===== config.mk =====
export PLATFORM = asap7
export DESIGN_NAME = uart_tx_arbiter_flat
export DESIGN_NICKNAME = d
export VERILOG_FILES = /design/src/rtl/uart_tx_arbiter_if.sv /design/src/rtl/uart_tx_arbiter.sv /design/src/flat_wrapper.sv
export SDC_FILE = /design/constraint.sdc
export NUM_CORES = 1
export LEC_CHECK = 0
export BUFFER_PORTS_ARGS = -buffer_cell BUFx3_ASAP7_75t_R
export CELL_PAD_IN_SITES_DETAIL_PLACEMENT = 1
export CELL_PAD_IN_SITES_GLOBAL_PLACEMENT = 1
export CORE_MARGIN = 1
export CORE_UTILIZATION = 29
export CORNER = BC
export CTS_BUF_LIST = BUFx8_ASAP7_75t_R
export CTS_CLUSTER_DIAMETER = 25
export DETAILED_ROUTE_END_ITERATION = 10
export PLACE_DENSITY = 0.67
export SLEW_MARGIN = 30
export SYNTH_ARGS = -nofsm -noshare
export SYNTH_HDL_FRONTEND = slang
export SYNTH_SLANG_ARGS = --single-unit

===== constraint.sdc =====
# times in ps, capacitances in fF
create_clock -name clock -period 320 [get_ports clock]
set_input_delay 48 -clock clock [delete_from_list [all_inputs] [get_ports clock]]
set_output_delay 48 -clock clock [all_outputs]
set_load 0.5 [all_outputs]

===== src/rtl/uart_tx_arbiter_if.sv =====
// Byte-source / consumer bundle around uart_tx_arbiter: N pull sources on one
// side, a single out/get/empty consumer plus grant status on the other.
interface uart_tx_arbiter_if #(
   parameter int N = 2
);
   localparam int GW = $clog2(N);

   logic [8*N-1:0] src_data;
   logic [N-1:0]   src_empty;
   logic [N-1:0]   src_get;
   logic [7:0]     out;
   logic           get;
   logic           empty;
   logic [GW-1:0]  grant;
   logic           locked;

   modport master (
      input  src_data, src_empty, get,
      output src_get, out, empty, grant, locked
   );

   modport slave (
      output src_data, src_empty, get,
      input  src_get, out, empty, grant, locked
   );
endinterface


===== src/rtl/uart_tx_arbiter.sv =====
// Round-robin, message-atomic arbiter sharing one uart_tx byte consumer among
// N pull sources; a grant ends on EOL, a burst cap, or an empty-source timeout.
module uart_tx_arbiter #(
   parameter int         N         = 2,
   parameter logic [7:0] EOL       = 8'h0A,
   parameter bit         LOCK_EOL  = 1'b1,
   parameter int         MAX_BURST = 64,
   parameter int         TIMEOUT   = 255
) (
   input  logic              clock,
   input  logic              reset,
   uart_tx_arbiter_if.master bus
);
   localparam int GW = $clog2(N);
   localparam int BW = $clog2(MAX_BURST + 1);
   localparam int IW = $clog2(TIMEOUT + 1);

   typedef enum logic {IDLE = 1'b0, LOCKED = 1'b1} state_t;

   state_t        state_q, state_d;
   logic [GW-1:0] grant_q, grant_d;
   logic [GW-1:0] rr_q, rr_d;
   logic [BW-1:0] burst_q, burst_d;
   logic [IW-1:0] idle_q, idle_d;

   logic [GW-1:0] sel;
   logic          found;
   logic          locked;
   logic          cur_empty;
   logic          accept;
   logic          rel;
   logic [7:0]    cur_byte;
   logic [N-1:0]  src_get;

   assign locked    = (state_q == LOCKED);
   assign cur_byte  = bus.src_data[int'(grant_q)*8 +: 8];
   assign cur_empty = bus.src_empty[grant_q];
   assign accept    = locked & bus.get & ~cur_empty;

   // First non-empty source at or after the round-robin pointer.
   always_comb begin
      found = 1'b0;
      sel   = '0;
      for (int k = 0; k < N; k++) begin
         if (!found && !bus.src_empty[(int'(rr_q) + k) % N]) begin
            found = 1'b1;
            sel   = GW'((int'(rr_q) + k) % N);
         end
      end
   end

   always_comb begin
      src_get = '0;
      if (accept) src_get[grant_q] = 1'b1;
   end

   always_comb begin
      state_d = state_q;
      grant_d = grant_q;
      rr_d    = rr_q;
      burst_d = burst_q;
      idle_d  = idle_q;
      rel     = 1'b0;
      unique case (state_q)
         IDLE: begin
            if (found) begin
               state_d = LOCKED;
               grant_d = sel;
               burst_d = '0;
               idle_d  = '0;
            end
         end
         LOCKED: begin
            if (accept) begin
               burst_d = burst_q + 1'b1;
               idle_d  = '0;
               rel     = !LOCK_EOL || (cur_byte == EOL) ||
                         (burst_q == BW'(MAX_BURST - 1));
            end else if (cur_empty) begin
               idle_d = idle_q + 1'b1;
               rel    = (idle_q == IW'(TIMEOUT - 1));
            end else begin
               idle_d = '0;
            end
            // Grant index is kept after release so grant shows the last owner.
            if (rel) begin
               state_d = IDLE;
               rr_d    = (int'(grant_q) == N - 1) ? '0 : grant_q + 1'b1;
            end
         end
         default: state_d = IDLE;
      endcase
   end

   always_ff @(posedge clock) begin
      if (reset) begin
         state_q <= IDLE;
         grant_q <= '0;
         rr_q    <= '0;
         burst_q <= '0;
         idle_q  <= '0;
      end else begin
         state_q <= state_d;
         grant_q <= grant_d;
         rr_q    <= rr_d;
         burst_q <= burst_d;
         idle_q  <= idle_d;
      end
   end

   assign bus.out     = cur_byte;
   assign bus.empty   = ~locked | cur_empty;
   assign bus.src_get = src_get;
   assign bus.grant   = grant_q;
   assign bus.locked  = locked;
endmodule


===== src/flat_wrapper.sv =====
// flat-port wrapper written by rule: the top's interface ports become plain ports
module uart_tx_arbiter_flat 
#(
   parameter int         N         = 2,
   parameter logic [7:0] EOL       = 8'h0A,
   parameter bit         LOCK_EOL  = 1'b1,
   parameter int         MAX_BURST = 64,
   parameter int         TIMEOUT   = 255
)
  (clock, reset, bus_src_data, bus_src_empty, bus_get, bus_src_get, bus_out, bus_empty, bus_grant, bus_locked);
  uart_tx_arbiter_if #(.N(N)) bus_i ();
  input  logic clock;
  input  logic reset;
  input wire logic [$bits(bus_i.src_data)-1:0] bus_src_data;
  input wire logic [$bits(bus_i.src_empty)-1:0] bus_src_empty;
  input wire logic [$bits(bus_i.get)-1:0] bus_get;
  output wire logic [$bits(bus_i.src_get)-1:0] bus_src_get;
  output wire logic [$bits(bus_i.out)-1:0] bus_out;
  output wire logic [$bits(bus_i.empty)-1:0] bus_empty;
  output wire logic [$bits(bus_i.grant)-1:0] bus_grant;
  output wire logic [$bits(bus_i.locked)-1:0] bus_locked;
  assign bus_i.src_data = bus_src_data;
  assign bus_i.src_empty = bus_src_empty;
  assign bus_i.get = bus_get;
  assign bus_src_get = bus_i.src_get;
  assign bus_out = bus_i.out;
  assign bus_empty = bus_i.empty;
  assign bus_grant = bus_i.grant;
  assign bus_locked = bus_i.locked;
  uart_tx_arbiter #(.N(N), .EOL(EOL), .LOCK_EOL(LOCK_EOL), .MAX_BURST(MAX_BURST), .TIMEOUT(TIMEOUT)) u_core (.clock(clock), .reset(reset), .bus(bus_i));
endmodule

### After elaboration in Yosys (flattened, before gate mapping)

Index checks and enable logic that the tools add are counted.

| word-level totals | value |
|---|---|
| input bits | 21 |
| memory bits (writable) | 0 |
| logic and storage cells | 60 |
| bits in read-only memories | 0 |
| memories kept | 0 |
| output and inout port bits | 13 |
| bits in latches | 0 |
| flip-flop bits (word level) | 18 |

| operators by class | value |
|---|---|
| equality and inequality tests | 5 |
| reduce and logical (&&, ||, !) cells | 7 |
| bitwise logic cells | 6 |
| shift operators | 1 |
| $add $sub $neg | 4 |
| $mul | 0 |
| multiplexer cells | 28 |
| magnitude comparators | 4 |
| div/mod/pow operators | 0 |

Operators with widths:

| kind | count |
|---|---|
| $mux 8 | 3 |
| $mux 1 | 18 |
| $pmux 8 s2 | 1 |
| $shiftx 16x5->8 | 1 |
| $mux 7 | 2 |
| $pmux 7 s2 | 1 |
| $add 8x1->8 const B | 1 |
| $eq 8x4->1 const B | 1 |
| $eq 8x8->1 const B | 1 |
| $add 7x1->7 const B | 1 |
| $eq 7x6->1 const B | 1 |
| $reduce_and 2->1 | 3 |
| $lt 1x2->1 const B | 2 |
| $lt 2x3->1 const B | 1 |
| $add 1x1->1 const B | 2 |
| $and 1x1->1 | 2 |
| $logic_and 1x1->1 | 2 |
| $mux 2 | 1 |
| $ne 2x1->1 const B | 1 |
| $ne 2x2->1 const B | 1 |
| $not 1->1 | 2 |
| $pmux 1 s2 | 1 |
| $and 1x1->1 const A | 1 |
| $demux 1 s1 | 1 |
| other kinds (4) | 4 |

### Depth between registers and ports, before layout

Gate-level depths: netlist of the first run.

| depth | value |
|---|---|
| word-level depth | 10 |
| mapped depth | 7 |
| depth with buffers taken out | 5 |

### Least setup slack after synthesis of the first run

OpenSTA, ideal clock, no wires.

| timing | value |
|---|---|
| kind | flip-flop to flip-flop |
| from | register u_core.grant_q (netlist: u_core.bus.grant) |
| to | register u_core.rr_q |
| path buffers | 1 |
| slack | 138.4 ps |
| period minus slack after synthesis | 181.6 ps |
| cell stages (with the launch flop) | 7 |
| arrival time | 172.7 ps |
| required time | 311.1 ps |
| library setup time | 8.9 ps |
| path through | DFFHQNx1 INVx1 BUFx6f AOI21x1 OR4x1 OA222x2 OA221x2 |

| on the way | value |
|---|---|
| longest elaborated chain between the ends | 7 |
| elaborated cells on any way between the ends | 13 |
| those cells by class | add/sub: 1; eq/ne: 1; shift: 1; mux: 6; bitwise: 2; reduce/logical: 2 |

Ends and longest elaborated chain:

| what | line | source |
|---|---|---|
| start, declared | uart_tx_arbiter.sv:21 | `logic [GW-1:0] grant_q, grant_d;` |
| start signal, assigned | uart_tx_arbiter.sv:104 | `grant_q <= grant_d;` |
| parallel branches: the longest is 7 deep, another holds $shiftx 16x5->8 | -- |  |
| end signal, assigned | uart_tx_arbiter.sv:105 | `rr_q <= rr_d;` |
| end, declared | uart_tx_arbiter.sv:22 | `logic [GW-1:0] rr_q, rr_d;` |

Parallel ways; which one is timed is not known. The select of a mux whose other input is x is not followed.
A chain may end at the register's enable or synchronous reset.

### Worst setup path in the final report of the first run

| timing | value |
|---|---|
| from | register u_core.grant_q (netlist: u_core.bus.grant) |
| to | output bus_src_get[0] |

| on the way | value |
|---|---|
| longest elaborated chain between the ends | 5 |
| elaborated cells on any way between the ends | 10 |
| those cells by class | order compare: 2; mux: 5; bitwise: 2; reduce/logical: 1 |

Ends and longest elaborated chain:

| what | line | source |
|---|---|---|
| $lt 1x2->1 (not written as such) (tied with other cells) | uart_tx_arbiter.sv:54 | `if (accept) src_get[grant_q] = 1'b1;` |
| $logic_and 1x1->1 (not written as such) / $mux 1 (equally long branches) | uart_tx_arbiter.sv:54, uart_tx_arbiter.sv:37 |  |
| $mux 1 (not written as such) / $not 1->1 (equally long branches) | uart_tx_arbiter.sv:54, uart_tx_arbiter.sv:38 |  |
| $demux 1 s1 / $and 1x1->1 (equally long branches) | uart_tx_arbiter.sv:54, uart_tx_arbiter.sv:38 |  |
| $mux 2 * | uart_tx_arbiter.sv:54 |  |
| end, declared | flat_wrapper.sv:17 | `output wire logic [$bits(bus_i.src_get)-1:0] bus_src_get;` |

Every way passes the cells marked *; elsewhere a longest branch is shown, timed or not. The select of a mux whose other input is x is not followed.

==> results of run 1 <==
power by group:
part / total (mW) / internal [mW] / switching [mW]
sequential: 0.0899 / 0.0864 / 0.00351
combinational: 0.0432 / 0.0241 / 0.0191
clock: 0.0705 / 0.0426 / 0.0279
total: 0.204 / 0.153 / 0.0505
logic make-up after synthesis:
logic type	count (synthesis)
AO/OA/AOI/OAI	39
AND/OR/NAND/NOR	64
buffers and inverters	30
flip-flops	18
XOR/XNOR	2
state kept, by name, summed over array words and instances, names as in the netlist:
register / cells
u_core.bus.locked: 1
u_core.rr_q: 1
u_core.burst_q: 7
u_core.bus.grant: 1
u_core.idle_q: 8
per-layer routing:
layer	global-route usage, %	vias to the layer above
M5	2.498	0
M4	1.612	34
M1	-	587
M7	0	-
M6	0	0
M3	10.64	59
M2	10.47	772
path summary, 6_finish.rpt:
path | startpoint | end | slack, ps | cells past startpoint
worst max-delay path | u_core.bus.grant | bus_src_get[0] | 72 | 4
worst min-delay path | reset | u_core.idle_q[2] | 29 | 2
worst max register to register | u_core.bus.grant | u_core.rr_q | 88 | 5
worst min register to register | u_core.idle_q[6] | u_core.idle_q[6] | 40 | 1
cell type report:
class	instances	area share [%]
multi-input cells	105	48.92
repair buffers	33	12.98
well taps	56	7.344
flip-flops and latches	18	23.61
clock buffers	3	2.361
inverters	22	4.787
Yosys cell counts, types with 4 or more instances:
library cell and instances:
OR3x1 14, OR5x1 4, AND4x1 4, INVx1 21
AOI21x1 9, OR2x2 5, BUFx6f 4, AO21x1 12
AND2x2 11, NOR2x1 5, NAND2x1 6, AND3x1 6
DFFHQNx1 18, OR4x1 5, OA21x2 10
==> impl_metrics.ini, run 1 <==
[setup_path]
crit_family = flip-flops
slowest_delay_ps = 67
cp-end-kind = output pin
crit_type = flop to output pin
path_cells = NAND2x1 > OA211x2 > AND3x1 > BUFx3
path_buf_inv = 1
cp_max_fo = 16
start_kind = flop
worstPathArrival_ps = 200
required_ps = 272
cp_slowest_cell = DFFHQNx1

[drt]
routed.top_layer = M5
dr.pass1.iters = 4
m2_length_um = 157
drc = 0
drtIter0Drc = 30
ant_nets = 0
m4_length_um = 22
wl_per_cell_um = 1.709
route.m3.wl_um = 200
num_vias = 1452
drt-total-wl_um = 405
viasPerCell = 6.127

[sta]
rsz0062_at_grt = no
tightest_slew_ps = 79.46
setup_violations = 0
drv_slew = 0
tns_ps = 0
hold_viol = 0
finalWorstSetupSlack_ps = 71.57
slew_headroom_pct = 75.17
fin_crit_sh_pct = 77.63
holdWs_ps = 28.66
max_freq_mhz = 4025
skew_ps = 1.509
fin_crit_ps = 248.4

[synthesis]
syn_avg_cell_area_sq_um = 0.1182
ys_seq_area_share_pct = 29.03
async_flop_share_pct = 0
synth_xor_area_share_pct = 1.774
synth_nets = 174
netlist_area_sq_um = 18.08
synth_comb_area_leader = simple AND/OR/NAND/NOR gates
ys_ff_latch = 18
synth.area.top_cells = DFFHQNx1 29%, OR3x1 6.8%, AO21x1 5.8%
synthAdderAreaFrac_pct = 0
ys.flop_type = DFFHQNx1
yosys.area_share.simple_pct = 33.55
yosysTopAreaCellShare_pct = 29.03
synth_top_cell_by_area = DFFHQNx1
synth-compound-area-share_pct = 24.84
ys_types = 29
yosys_warnings = 1
netlist_instances = 153

[cells_and_area]
final_cell_mix = 33 x BUFx3, 21 x INVx1, 18 x DFFHQNx1
post-route-util_pct = 37.56
fill_cells = 383
final_common_cell = BUFx3
layout.cells.non_filler = 237
multiInputGateArea_sq_um = 10.88
seq_area_sq_um = 5.249
finalInstanceArea_sq_um = 22.23
diodes = 0
layout.nets = 204
syn_to_final_growth_pct = 22.99
drive_gt1_share_pct = 40.33

[power]
cellLeakagePower_nw = 13.72
peakVddDrop_mv = 2.323
p_total_uw = 203.6
powerDensity_nw_per_um2 = 9157

[clock_tree]
clockRootBuffer = BUFx8
path_clk_slew_ps = 11
cts_sinks = 18
cts_tree = done
ctsHoldBuffers = 0
cts_setup_buffers = 0
cts_inserted_buffers = 3
clk_latency_ps = 34
htree_levels = 1
cts_buffer_depth = 2
post_cts_resized = 0

[grt]
grt_max_degree = 17
track_usage_pct = 5.183
overflow = 0
grt_pass1_vias = 1448
grt_pass1_wl_um = 649

[die]
core_area_sq_um = 59.19
start_util_pct = 30.54
die_h_um = 9.895
dieArea_sq_um = 97.91
dieWidth_um = 9.895
io_pins = 34
floorplan.rows = 28

[run_status]
status = complete, no violations

[place]
portBuffers = 33
dp_slack_ps = 82.40
placed_area_sq_um = 21.71
dpl.hpwl_um = 330.8
gp_congestion = 0.5014
placed_cells = 234

[run]
maxCapViolations = 0

[min_path]
hold_path.class = input port to flop
Note: power is estimated with default switching activity, not from simulation.
==> inputs of run 2 (changes only) <==
--- a/config.mk
+++ b/config.mk
@@ -5,6 +5,7 @@
 export SDC_FILE = /design/constraint.sdc
 export NUM_CORES = 1
 export LEC_CHECK = 0
+export ABC_AREA = 1
 export BUFFER_PORTS_ARGS = -buffer_cell BUFx3_ASAP7_75t_R
 export CELL_PAD_IN_SITES_DETAIL_PLACEMENT = 1
 export CELL_PAD_IN_SITES_GLOBAL_PLACEMENT = 1
==> constraint.sdc (replaced) <==
# times in ps, capacitances in fF
create_clock -name clock -period 240 [get_ports clock]
set_input_delay 36 -clock clock [delete_from_list [all_inputs] [get_ports clock]]
set_output_delay 36 -clock clock [all_outputs]
set_load 0.5 [all_outputs]
==> run 2 against run 1 <==
Utilization rose by 0.89 points. Highest routed layer unchanged. Critical path type unchanged. Sequential power rose by 31%. Largest power group unchanged. Area after synthesis rose by 2.9%. Via count fell by 5.4%. Critical endpoint unchanged. Largest cell class unchanged.
==> impl_metrics.ini, run 2 <==
[die]
io_pins = 34
die_h_um = 10.01
dieWidth_um = 10.01
floorplan.rows = 29
dieArea_sq_um = 100.2
core_area_sq_um = 62.15
start_util_pct = 29.93

[drt]
drc = 0
drtIter0Drc = 18
viasPerCell = 5.305
drt-total-wl_um = 379
num_vias = 1374
ant_nets = 0
dr.pass1.iters = 2
wl_per_cell_um = 1.463

[cells_and_area]
reg_top3 = u_core.idle_q x8, u_core.burst_q x7
syn_to_final_growth_pct = 28.45
layout.cells.non_filler = 259
diodes = 0
layout.nets = 223
post-route-util_pct = 38.45
largest_register = u_core.idle_q
drive_gt1_share_pct = 34.83
largest_reg_flops = 8
final_cell_mix = 35 x NOR2x1, 35 x BUFx3, 25 x INVx1

[setup_path]
start_kind = flop
cp-end-kind = output pin
required_ps = 204
crit_type = flop to output pin
r2r_cells = 11
worstPathArrival_ps = 195
cp_max_fo = 14

[synthesis]
ys_ff_latch = 18
yosys_warnings = 1
ys_seq_area_share_pct = 28.21
synth.area.top_cells = DFFHQNx1 28%, NOR2x1 16%, NAND2x1 6.6%
synth_top_cell_by_area = DFFHQNx1
ys.flop_type = DFFHQNx1
synth_nets = 185
yosysTopAreaCellShare_pct = 28.21
yosysMostFrequentCell = NOR2x1
ys_types = 28
netlist_instances = 164
netlist_area_sq_um = 18.60
async_flop_share_pct = 0
ys_top_cells_by_count = 35 x NOR2x1, 25 x INVx1, 18 x DFFHQNx1
syn_avg_cell_area_sq_um = 0.1134

[run]
maxCapViolations = 0

[sta]
rsz0062_at_grt = no
hold_viol = 0
drv_slew = 0
setup_violations = 0
tns_ps = 0
skew_ps = 1.039
fin_crit_ps = 230.9
max_freq_mhz = 4331
slew_headroom_pct = 77.30
fin_crit_sh_pct = 96.20
tightest_slew_ps = 72.64

[place]
placed_cells = 253
gp_congestion = 0.5042
portBuffers = 33
dpl.hpwl_um = 314.4

[clock_tree]
cts_buffer_depth = 2
cts_tree = done
htree_levels = 1
post_cts_resized = 0
clk_latency_ps = 34
cts_setup_buffers = 0
cts_sinks = 18
clockRootBuffer = BUFx8
path_clk_slew_ps = 11
ctsHoldBuffers = 0
cts_inserted_buffers = 3

[min_path]
whs_path_depth = 2
hold_path.class = input port to flop

[power]
powerDensity_nw_per_um2 = 12440
peakVddDrop_mv = 3.854
cellLeakagePower_nw = 14.56

[grt]
grt_max_degree = 15
track_usage_pct = 4.892
grt_pass1_wl_um = 624
grt_pass1_vias = 1460
overflow = 0

[run_status]
status = complete, no violations
==> run 2: cell types whose count changed after synthesis, sizes merged, moves of 4 or more <==
cell | before | now
OA21 | 10 | 6
OAI21 | 1 | 9
AND4 | 4 | 0
AND2 | 11 | 7
NOR2 | 5 | 37
BUF | 8 | 3
OR3 | 14 | 0
OR5 | 4 | 0
OR4 | 5 | 1
INV | 22 | 29
AO21 | 12 | 5
AOI21 | 9 | 4
NAND2 | 7 | 16
==> run 2: worst paths after layout <==
check / startpoint / endpoint / slack (ps)
max: u_core.bus.grant / bus_src_get[0] / 9
min: reset / u_core.idle_q[7] / 9
max reg2reg: u_core.bus.grant / u_core.burst_q[1] / 19
min reg2reg: u_core.burst_q[3] / u_core.burst_q[3] / 37
==> run 2: cell type report <==
cell class	count	area [sq um]
sequential	18	5.249
timing repair buffer	36	3.208
inverter	29	1.443
clock buffer	4	0.6998
multi-input combinational	114	11.61
tap	58	1.691
fill	408	38.26
==> run 2: logic make-up (layout without fill, tap and decap cells) <==
logic type	after synthesis	in the layout	synth area share [%]
AO/OA/AOI/OAI	35	35	21.47
buffers and inverters	32	69	9.404
AND/OR/NAND/NOR	78	78	40.05
XOR/XNOR	1	1	0.8621
flip-flops	18	18	28.21
==> run 2: critical path, stage by stage (launching register included) <==
cell      delay (ps)
DFFHQNx1          46
BUFx6f            25
INVx8             11
NOR2x2             9
OAI21x1           18
NOR2x2            18
AND2x2            19
BUFx3             12
==> run 2: routing by layer <==
layer | GRT usage, % | wire [um] | vias up | part of all wire, %
M1 | - | - | 598 | -
M2 | 10.05 | 145 | 687 | 38
M3 | 9.899 | 183 | 55 | 48
M4 | 1.837 | 22 | 34 | 5.8
M5 | 1.957 | 27 | 0 | 7.1
M6 | 0 | 0 | 0 | 0
M7 | 0 | 0 | - | 0
==> run 2: where the power goes <==
| group | leakage, nW | switching, mW | internal (mW) |
|---|---|---|---|
| combinational | 11.0 | 0.0333 | 0.0308 |
| sequential | 2.95 | 0.00236 | 0.116 |
| clock | 0.609 | 0.0398 | 0.0753 |
| total | 14.6 | 0.0755 | 0.222 |
==> run 2: stage by stage <==
stage / setup slack [ps] / cell area (sq um) / hold WS [ps] / power, mW
6_report: 9.110 / 23.90 / 9.020 / 0.2973
3_3_place_gp: 26.88 / 23.02 / 36.63 / 0.1854
4_1_cts: 2.133 / 23.72 / 8.636 / 0.2989
5_1_grt: 2.878 / 23.90 / 8.724 / 0.3060
2_1_floorplan: 51.74 / 18.60 / 31.26 / 0.1616
3_5_place_dp: 23.90 / 23.02 / 36.70 / 0.1855
==> inputs of run 3 (changes only) <==
--- a/config.mk
+++ b/config.mk
@@ -16,6 +16,7 @@
 export CTS_CLUSTER_DIAMETER = 25
 export DETAILED_ROUTE_END_ITERATION = 10
 export PLACE_DENSITY = 0.67
+export SETUP_SLACK_MARGIN = 5.0
 export SLEW_MARGIN = 30
 export SYNTH_ARGS = -nofsm -noshare
 export SYNTH_HDL_FRONTEND = slang
==> constraint.sdc (replaced) <==
# times in ps, capacitances in fF
create_clock -name clock -period 285 [get_ports clock]
set_input_delay 42.75 -clock clock [delete_from_list [all_inputs] [get_ports clock]]
set_output_delay 42.75 -clock clock [all_outputs]
set_load 0.5 [all_outputs]
==> run 3 against run 2 <==
Critical path depth is 2 lower. Final cell count shrank 0.77%. Clock skew is 0.24 ps higher. Worst setup slack better by 41 ps. Register-to-register slack better by 56 ps. Sequential power is 15% lower. First-iteration DRC count rose by 72%. Largest power group unchanged.
==> impl_metrics.ini, run 3 (same netlist as run 2, synthesis figures left out) <==
[cells_and_area]
largest_reg_flops = 8
drive_gt1_share_pct = 34.17
largest_register = u_core.idle_q
syn_to_final_growth_pct = 27.19
layout.nets = 221
diodes = 0
final_cell_mix = 35 x NOR2x1, 34 x BUFx3, 25 x INVx1
reg_top3 = u_core.idle_q x8, u_core.burst_q x7
finalInstanceArea_sq_um = 23.66
final_common_cell = NOR2x1

[sta]
rsz0062_at_grt = no
slew_headroom_pct = 77.12
hold_viol = 0
tns_ps = 0
setup_violations = 0
fin_crit_ps = 235.3
tightest_slew_ps = 73.20
fin_crit_sh_pct = 82.57
skew_ps = 1.279
max_freq_mhz = 4250
drv_slew = 0

[power]
powerDensity_nw_per_um2 = 10520
power.switching_uw = 62.90
cellLeakagePower_nw = 14.26
peakVddDrop_mv = 2.655
p_int_uw = 186.0
power_frac_seq_pct = 40.2
comb_power_share_pct = 21.1
clockPowerShare_pct = 38.8
swShare_pct = 25.28

[drt]
wl_per_cell_um = 1.432
viasPerCell = 5.525
drt-total-wl_um = 368
num_vias = 1420
ant_nets = 0
drtIter0Drc = 31
route.m3.wl_um = 174
m4_length_um = 20
m2_length_um = 143
drc = 0
dr.pass1.iters = 2

[die]
io_pins = 34
dieWidth_um = 10.01
floorplan.rows = 29
start_util_pct = 29.93
dieArea_sq_um = 100.2
die_h_um = 10.01
core_area_sq_um = 62.15

[clock_tree]
post_cts_resized = 0
cts_sinks = 18
path_clk_slew_ps = 11
cts_buffer_depth = 2
cts_tree = done
cts_setup_buffers = 0
clk_latency_ps = 34
ctsHoldBuffers = 0
htree_levels = 1
cts_inserted_buffers = 3
clockRootBuffer = BUFx8

[setup_path]
r2r_slack_ps = 76
r2r-start = u_core.bus.grant
cp_max_fo = 7
cp_slowest_cell = DFFHQNx1
crit_family = simple AND/OR/NAND/NOR gates
crit_type = flop to output pin
start_kind = flop
slowest_delay_ps = 57
r2r_cells = 10
r2r-end = u_core.rr_q
worstPathArrival_ps = 193
path_buf_inv = 1
required_ps = 242
cp-end-kind = output pin
path_cells = NOR2x1 > OAI21x1 > NOR2x2 > AND2x2 > BUFx3

[run]
maxCapViolations = 0

[min_path]
hold_start = reset
hold_path.class = input port to flop
worst_hold_path.endpoint = u_core.idle_q[7]
whs_path_depth = 2

[grt]
grt_max_degree = 15
overflow = 0
track_usage_pct = 4.789
grt_pass1_vias = 1457
grt_pass1_wl_um = 617

[place]
gp_congestion = 0.5223
portBuffers = 33
placed_area_sq_um = 22.96
dpl.hpwl_um = 305.5

[run_status]
status = complete, no violations
[run 3: cell count changes in the layout (fill, tap and decap cells not counted), sizes merged]
cell  previous run  this run
BUF             40        38
[run 3: metrics by stage]
step | std cells | power, mW | util (%) | hold WS, ps | setup slack [ps]
finish | 257 | 0.2489 | 38.07 | 14.87 | 49.68
global route | 257 | 0.2560 | 38.07 | 14.98 | 40.96
CTS | 257 | 0.2511 | 38.07 | 14.88 | 48.24
detailed placement | 253 | 0.1557 | 36.95 | 36.64 | 71.05
global placement | 253 | 0.1560 | 36.95 | 36.58 | 71.45
floorplan | 164 | 0.1361 | - | 35.52 | 96.74
[run 3: final cells by class]
cell class / count / area [sq um]
tap: 58 / 1.691
fill: 398 / 38.49
inverter: 29 / 1.443
timing repair buffer: 34 / 2.974
sequential: 18 / 5.249
clock buffer: 4 / 0.6998
multi-input combinational: 114 / 11.61
[run 3: power by group through the flow]
stage | Clock, mW | Combinational (mW) | Sequential (mW)
after global routing | 0.101 | 0.0554 | 0.100
after floorplan | 0 | 0.0341 | 0.102
after detailed placement | 0 | 0.0530 | 0.103
after global placement | 0 | 0.0532 | 0.103
final | 0.0965 | 0.0525 | 0.0999
after CTS | 0.0981 | 0.0531 | 0.0999
[run 3: metal layers]
metal / part of all wire (%) / vias to the layer above / global-route usage (%)
M1: - / 594 / -
M2: 39 / 724 / 9.773
M3: 47 / 65 / 9.554
M4: 5.4 / 37 / 1.755
M5: 7.9 / 0 / 2.213
M6: 0 / 0 / 0
M7: 0 / - / 0
[run 3: worst max-delay path by stage]
| stage | start | depth (start not counted) | slack, ps | endpoint |
|---|---|---|---|---|
| after floorplan | u_core.bus.grant | 9 | 97 | u_core.burst_q[1] |
| after global placement | u_core.bus.grant | 9 | 71 | u_core.bus.locked |
| after detailed placement | u_core.bus.grant | 9 | 71 | u_core.bus.locked |
| after CTS | u_core.bus.grant | 5 | 48 | bus_src_get[0] |
| after global routing | u_core.bus.grant | 5 | 41 | bus_src_get[0] |
| final | u_core.bus.grant | 5 | 50 | bus_src_get[0] |
